### config.mk
export PLATFORM = asap7
export DESIGN_NAME = mem_arbiter
export DESIGN_NICKNAME = d
export VERILOG_FILES = /design/src/rtl/mem_arbiter.sv
export SDC_FILE = /design/constraint.sdc
export NUM_CORES = 1
export LEC_CHECK = 0
export BUFFER_PORTS_ARGS = -buffer_cell BUFx2_ASAP7_75t_R
export CORE_MARGIN = 1
export CORE_UTILIZATION = 30
export CORNER = TC
export CTS_CLUSTER_DIAMETER = 8
export DETAILED_ROUTE_END_ITERATION = 16
export SYNTH_ARGS = -nofsm -noshare
export SYNTH_HDL_FRONTEND = slang
export SYNTH_SLANG_ARGS = --single-unit
### constraint.sdc
# times in ps, capacitances in fF
create_clock -name clk -period 1000 [get_ports clk]
set_input_delay 50 -clock clk [delete_from_list [all_inputs] [get_ports clk]]
set_output_delay 50 -clock clk [all_outputs]
set_load 0.5 [all_outputs]
### src/rtl/mem_arbiter.sv
// rtl/mem_arbiter.sv - single-port unified memory arbiter between fetch and data stages
module mem_arbiter #(
  parameter int A_WIDTH = 32,
  parameter int D_WIDTH = 32
) (
  input  logic               clk,
  input  logic               rst,
  input  logic               if_req,
  input  logic [A_WIDTH-1:0] if_addr,
  output logic [D_WIDTH-1:0] if_rdata,
  output logic               if_valid,
  input  logic               d_req,
  input  logic               d_we,
  input  logic [A_WIDTH-1:0] d_addr,
  input  logic [D_WIDTH-1:0] d_wdata,
  output logic [D_WIDTH-1:0] d_rdata,
  output logic               d_valid,
  output logic               mem_req,
  output logic               mem_we,
  output logic [A_WIDTH-1:0] mem_addr,
  output logic [D_WIDTH-1:0] mem_wdata,
  input  logic [D_WIDTH-1:0] mem_rdata,
  input  logic               mem_ready,
  output logic               stall_f,
  output logic               stall_m
);

  typedef enum logic [1:0] {
    IDLE   = 2'd0,
    BUSY_I = 2'd1,
    BUSY_D = 2'd2
  } state_t;

  // Which requester completed most recently; breaks ties under contention.
  typedef enum logic {
    LAST_I = 1'b0,
    LAST_D = 1'b1
  } last_t;

  state_t state, state_nxt;
  last_t  last, last_nxt;

  logic done_i;
  logic done_d;
  logic arb;
  logic elig_i;
  logic elig_d;
  logic grant_i;
  logic grant_d;

  // Completion detection, eligibility masking and the D-first / alternate-on-tie pick.
  always_comb begin
    state_nxt = state;
    last_nxt  = last;
    done_i    = (state == BUSY_I) && mem_ready;
    done_d    = (state == BUSY_D) && mem_ready;
    // Arbitration happens when idle or on the edge that finishes an access,
    // so a waiting requester is picked up with no bubble cycle.
    arb       = (state == IDLE) || done_i || done_d;
    // The requester just served still shows req high on its completion edge;
    // it must not be granted a second time for the same request.
    elig_i    = if_req && !done_i;
    elig_d    = d_req && !done_d;
    grant_d   = arb && elig_d && (!elig_i || (last == LAST_I));
    grant_i   = arb && elig_i && !grant_d;

    if (done_i) begin
      last_nxt = LAST_I;
    end else if (done_d) begin
      last_nxt = LAST_D;
    end

    if (grant_d) begin
      state_nxt = BUSY_D;
    end else if (grant_i) begin
      state_nxt = BUSY_I;
    end else if (arb) begin
      state_nxt = IDLE;
    end
  end

  // Grant FSM state and tie-break history.
  always_ff @(posedge clk or posedge rst) begin
    if (rst) begin
      state <= IDLE;
      last  <= LAST_I;
    end else begin
      state <= state_nxt;
      last  <= last_nxt;
    end
  end

  // Memory-side request registers: loaded on a grant, frozen while busy.
  always_ff @(posedge clk or posedge rst) begin
    if (rst) begin
      mem_req   <= 1'b0;
      mem_we    <= 1'b0;
      mem_addr  <= '0;
      mem_wdata <= '0;
    end else begin
      mem_req <= (state_nxt != IDLE);
      if (grant_d) begin
        mem_we    <= d_we;
        mem_addr  <= d_addr;
        mem_wdata <= d_wdata;
      end else if (grant_i) begin
        mem_we   <= 1'b0;
        mem_addr <= if_addr;
      end else if (arb) begin
        mem_we <= 1'b0;
      end
    end
  end

  // Result capture and one-cycle completion pulses; stores leave d_rdata alone.
  always_ff @(posedge clk or posedge rst) begin
    if (rst) begin
      if_valid <= 1'b0;
      d_valid  <= 1'b0;
      if_rdata <= '0;
      d_rdata  <= '0;
    end else begin
      if_valid <= done_i;
      d_valid  <= done_d;
      if (done_i) begin
        if_rdata <= mem_rdata;
      end
      if (done_d && !mem_we) begin
        d_rdata <= mem_rdata;
      end
    end
  end

  assign stall_f = if_req && !if_valid;
  assign stall_m = d_req && !d_valid;

endmodule

==> results of run 1 <==
==> path summary, 6_finish.rpt <==
check	slack [ps]	depth (start not counted)	endpoint	from
max	531	3	if_rdata[11]	state[0]
min	6	3	mem_wdata[21]	d_wdata[21]
max reg2reg	531	3	if_rdata[11]	state[0]
min reg2reg	71	2	d_rdata[15]	d_rdata[15]
max in group asynchronous	815	4	mem_wdata[21]	rst
min in group asynchronous	18	3	mem_addr[21]	rst
==> sequential cells by signal, summed over array words and instances (netlist names) <==
| signal | flops |
|---|---|
| mem_addr | 32 |
| state | 2 |
| if_rdata | 32 |
| if_valid | 1 |
| d_valid | 1 |
| mem_req | 1 |
| last | 1 |
| mem_wdata | 32 |
| mem_we | 1 |
| d_rdata | 32 |
==> critical path: cells and delay by family, from the launching register on <==
kind | cells | cell delay (ps)
DFF | 1 | 87
and+or+nand+nor | 1 | 120
AOI/OAI and AO/OA | 1 | 53
buffers and inverters | 1 | 179
==> cells in the final DEF (no fill, tap or decap), drive strengths merged, types with 33 or more instances in the layout <==
cell type and instances:
DFFASRHQN 135, OR2 64, BUF 396, TIEHI 135, OA21 130, INV 145, NOR2 33, OR3 35
NAND2 35, AND2 34
==> layout make-up <==
type	count	share of cell area [%]
Tie cell	135	4.51
Tap cell	128	2.85
Sequential cell	135	39.1
Clock buffer	23	3.36
Clock inverter	8	0.568
Timing Repair Buffer	373	20.8
Multi-Input combinational cell	339	24.2
Inverter	137	4.61
==> cells by family after synthesis <==
kind of cell,count (synthesis)
and+or+nand+nor,201
buffers and inverters,173
AOI/OAI and AO/OA,138
DFF,135
other,1
==> through the flow <==
step | hold WS (ps) | cells | utilization (%) | setup WS [ps]
2_1_floorplan | 58.8 | 782 | - | 586
3_3_place_gp | 70.5 | 1146 | 39.3 | 531
3_5_place_dp | 70.8 | 1146 | 39.3 | 521
4_1_cts | 0.0201 | 1260 | 43.0 | 523
5_1_grt | -0.253 | 1278 | 43.5 | 498
6_report | 6.09 | 1278 | 43.5 | 531
==> power by group through the flow <==
stage | Clock (uW) | Combinational, uW | Sequential (uW)
3_5_place_dp | 0 | 24.5 | 125
3_3_place_gp | 0 | 24.5 | 125
6_report | 163 | 31.3 | 123
2_1_floorplan | 0 | 10.6 | 126
5_1_grt | 171 | 33.4 | 123
4_1_cts | 166 | 30.2 | 123
==> routing by layer <==
| metal | global-route usage (%) | vias up | wire, um |
|---|---|---|---|
| M1 | - | 2801 | - |
| M2 | 16.5 | 3881 | 891 |
| M3 | 13.2 | 496 | 1010 |
| M4 | 4.53 | 119 | 323 |
| M5 | 2.62 | 0 | 109 |
| M6 | 0 | 0 | 0 |
| M7 | 0 | - | 0 |
==> what timing repair did <==
action | 4_1_cts | 5_1_grt
setup buffers | 0 | 0
hold buffers | 83 | 18
endpoints found under the setup margin | 0 | 0
hold endpoints to repair | 83 | 19
==> flow_summary.json, run 1 <==
{
  "drt_iter0_markers": 181,
  "crit_path_cell_trace": "OR3x1, INVx1, OA21x2",
  "maxSlewViolCount": 0,
  "core_area_sq_um": 301,
  "synth_common_cells": "137 x INVx1, 135 x DFFASRHQNx1, 130 x OA21x2, 64 x OR2x2",
  "synth_xor_area_share_pct": 0,
  "synth_compound_area_share_pct": 15.4,
  "grt_max_degree": 76,
  "track_usage_pct": 7.43,
  "layout.nets": 1272,
  "synth_comb_area_leader": "simple AND/OR/NAND/NOR gates",
  "drc": 0,
  "setup.worst_path.end_class": "flip-flop",
  "gp_congestion": 0.559,
  "cpMaxStageDelayCell": "INVx1",
  "max-slew-margin-rel_pct": 14.6,
  "rows": 64,
  "io-pin-count": 268,
  "yosysTopAreaCell": "DFFASRHQNx1",
  "setup_violations": 0,
  "ys_ff_latch": 135,
  "place_area_sq_um": 118,
  "crit_required_ps": 1062,
  "setup_tns_ps": 0,
  "rsz0062_at_grt": "no",
  "dr.pass1.iters": 4,
  "synthSimpleGateAreaFrac_pct": 19.1,
  "ys.flop_type": "DFFASRHQNx1",
  "async_flop_share_pct": 100,
  "status": "completed",
  "postSynthAreaPerCell_sq_um": 0.142,
  "peakVddDrop_mv": 0.924,
  "cts_tree": "built",
  "cpPeakStageDelay_ps": 179,
  "regArea_sq_um": 51.2,
  "drt_wl_total_mm": 2.33,
  "p_switching_uw": 84.1,
  "syn-cell-area_sq_um": 92.1,
  "die_h_um": 19.5,
  "cts_resized": 0,
  "finalCritPeriodShare_pct": 46.9,
  "clockRootBuffer": "BUFx4",
  "multi_input_area_sq_um": 31.7,
  "max_cap_viol_count": 0,
  "fillers": 1557,
  "p_leak_uw": 0.119,
  "clkPwrFrac_pct": 51.4,
  "p_sw_share_pct": 26.5,
  "cts_max_level": 4,
  "finalCriticalPeriod_ps": 469,
  "fp.dieW_um": 19.5,
  "finalHoldViolations": 0,
  "place_hpwl_mm": 1.60,
  "cts_buffers": 17,
  "clock-sinks": 135,
  "grt_pass1_wl_mm": 3.62,
  "synthCells": 648,
  "layout-drive-gt1-share_pct": 55.2,
  "power_uw": 317,
  "synth_top_area_share_pct": 55.6,
  "wl_per_cell_um": 1.82,
  "yosys-top-cells-area": "DFFASRHQNx1 56%, OA21x2 14%, INVx1 6.5%",
  "grt.overflow.total": 0,
  "powerDensity_nw_per_um2": 2420,
  "crit_type": "flip-flop to flip-flop",
  "ant_nets": 0,
  "tightest_slew_ps": 273,
  "stdcell_area_sq_um": 131,
  "port_buffers": 267,
  "diodes": 0,
  "via_count": 7297,
  "seqPwrFrac_pct": 38.7,
  "critPathLaunchType": "flip-flop",
  "synth_most_common_cell": "INVx1",
  "skew_ps": 5.08,
  "min_path_type": "input port to flip-flop",
  "max_freq_ghz": 2.13,
  "synth_cell_types": 18,
  "cp_max_fo": 34,
  "clkLatencyLatePin_ps": 83,
  "seq_area_frac_synth_pct": 55.6,
  "clockBufferDepth": 2,
  "synth_fa_ha_area_share_pct": 0,
  "p_int_uw": 233,
  "vias_per_cell": 5.71,
  "pwr-share-comb_pct": 9.9,
  "grt_pass1_vias": 6988,
  "area_growth_pct": 42.3,
  "yosys_warnings": 1,
  "initial_core_util_pct": 30.5,
  "dieArea_sq_um": 381,
  "arrival_ps": 531,
  "clk_pin_slew_worst_paths_ps": 15
}
Note: power is estimated with default switching activity, not from simulation.
==> inputs of run 2 (changes only) <==
==> constraint.sdc (replaced) <==
# times in ps, capacitances in fF
create_clock -name clk -period 490 [get_ports clk]
set_input_delay 24.5 -clock clk [delete_from_list [all_inputs] [get_ports clk]]
set_output_delay 24.5 -clock clk [all_outputs]
set_load 0.5 [all_outputs]
==> run 2 against run 1 <==
Clock skew fell by 0.51 ps. Sequential power rose by 100%. Via count rose by 11%. Maximum frequency rose by 26%.
==> flow_summary.json, run 2 (synthesis results as in run 1) <==
{
  "max_freq_ghz": 2.69,
  "powerDensity_nw_per_um2": 4590,
  "max_cap_viol_count": 0,
  "rrSetupSlack_ps": 119,
  "clockBufferDepth": 2,
  "grt_pass1_vias": 7822,
  "fillers": 1590,
  "gp_congestion": 0.544,
  "grt_util_m2_pct": 17.2,
  "postCtsSetupRepairBufs": 0,
  "tightest_slew_ps": 256,
  "die_h_um": 19.5,
  "drc": 0,
  "max-slew-margin-rel_pct": 19.9,
  "layout-drive-gt1-share_pct": 60.9,
  "area_growth_pct": 55.7,
  "worstSetupEndpoint": "mem_addr[23]",
  "cts_max_level": 4,
  "clk_pin_slew_worst_paths_ps": 15,
  "crit_type": "flip-flop to flip-flop",
  "port_buffers": 267,
  "setup_slack_ps": 119,
  "dr.pass1.iters": 3,
  "maxSlewViolCount": 0,
  "finalHoldViolations": 0,
  "drt_wl_total_mm": 2.46,
  "grt_use_m4_pct": 4.51,
  "rsz0062_at_grt": "no",
  "r2r_end": "mem_addr[23]",
  "fin_util_pct": 47.6,
  "crit_start": "state[0]",
  "reg2reg_depth": 6,
  "arrival_ps": 447,
  "placed_cells": 1150,
  "dieArea_sq_um": 381,
  "critPathLaunchType": "flip-flop",
  "cpPeakStageDelay_ps": 112,
  "clock-sinks": 135,
  "cts_tree": "built",
  "initial_core_util_pct": 30.5,
  "track_usage_pct": 7.92,
  "grt_max_degree": 87,
  "final_cells": 1445,
  "multi_input_area_sq_um": 31.7,
  "regArea_sq_um": 51.2,
  "rr_startpoint": "state[0]",
  "diodes": 0,
  "clockRootBuffer": "BUFx4",
  "layout_commonest_cell": "BUFx2",
  "place_hpwl_mm": 1.66,
  "ant_nets": 0,
  "drt_iter0_markers": 113,
  "skew_ps": 4.57,
  "via_count": 8085,
  "clkLatencyLatePin_ps": 83,
  "cpMaxStageDelayCell": "OA211x2",
  "p_leak_uw": 0.136,
  "io-pin-count": 268,
  "vias_per_cell": 5.60,
  "finalCriticalPeriod_ps": 371,
  "layout.nets": 1438,
  "peakVddDrop_mv": 1.69,
  "grt.overflow.total": 0,
  "crit_path_cell_trace": "OA211x2, BUFx6f, AND2x2, OR3x1, OA21x2, BUFx2",
  "rows": 64,
  "setup_violations": 0,
  "min_path_type": "input port to asynchronous set/reset pin",
  "top_usage_layer": "M2",
  "wl_per_cell_um": 1.70,
  "status": "completed",
  "finalCritPeriodShare_pct": 75.8,
  "crit_required_ps": 566,
  "grt_pass1_wl_mm": 3.88,
  "cp_max_fo": 40,
  "use_m3_pct": 14.8,
  "post-place-ws_ps": 139,
  "most-common-layout-cells": "531 x BUFx2, 136 x INVx1, 135 x DFFASRHQNx1, 135 x TIEHIx1, 130 x OA21x2",
  "cts_buffers": 17,
  "fp.dieW_um": 19.5,
  "core_area_sq_um": 301,
  "setup.worst_path.end_class": "flip-flop",
  "setup_tns_ps": 0
}
[run 2: cell types whose count changed in the layout (fill, tap and decap cells not counted)]
cell    change
INVx3       +3
INVx5       -4
INVx6       +1
BUFx2     +162
INVx4       +1
BUFx3       +1
BUFx6f      +3
[run 2: worst min-delay path by stage]
stage / end / slack, ps
after global placement: mem_we / 50
final: mem_addr[23] / 4
after detailed placement: mem_we / 50
after CTS: mem_wdata[29] / -25
after global routing: mem_req / 3
after floorplan: mem_we / 33
[run 2: per-layer routing]
layer	vias to the layer above	wire length [um]
M6	0	0
M5	0	109
M1	3134	-
M4	118	297
M2	4337	950
M7	-	0
M3	496	1100
[run 2: layout make-up]
type,instances,area share (%)
inverter,137,4.21
sequential,135,35.7
clock buffer,23,3.07
clock inverter,9,0.529
tie,135,4.12
timing repair buffer,539,27.6
multi-input combinational,339,22.1
tap,128,2.60
[run 2: critical path: cells and delay by family (launching register included)]
kind / cells / cell delay [ps]
AOI/OAI and AO/OA: 2 / 131
buffers and inverters: 2 / 78
DFF: 1 / 87
and+or+nand+nor: 2 / 57
[run 2: report_power, final]
part	switching [uW]	internal (uW)
combinational	33.2	43.9
clock	139	192
sequential	1.38	249
total	174	484
[run 2: metrics by stage]
stage	hold WS, ps	instance area (sq um)	total power [uW]
finish	4.07	143	658
global placement	50.1	119	306
floorplan	33.3	97.9	279
CTS	-24.7	141	661
global route	3.03	143	680
detailed placement	50.3	119	306
[run 2: what timing repair did]
item,4_1_cts,5_1_grt
gates resized for setup,0,0
hold buffers,237,26
endpoints found under the hold margin,218,92
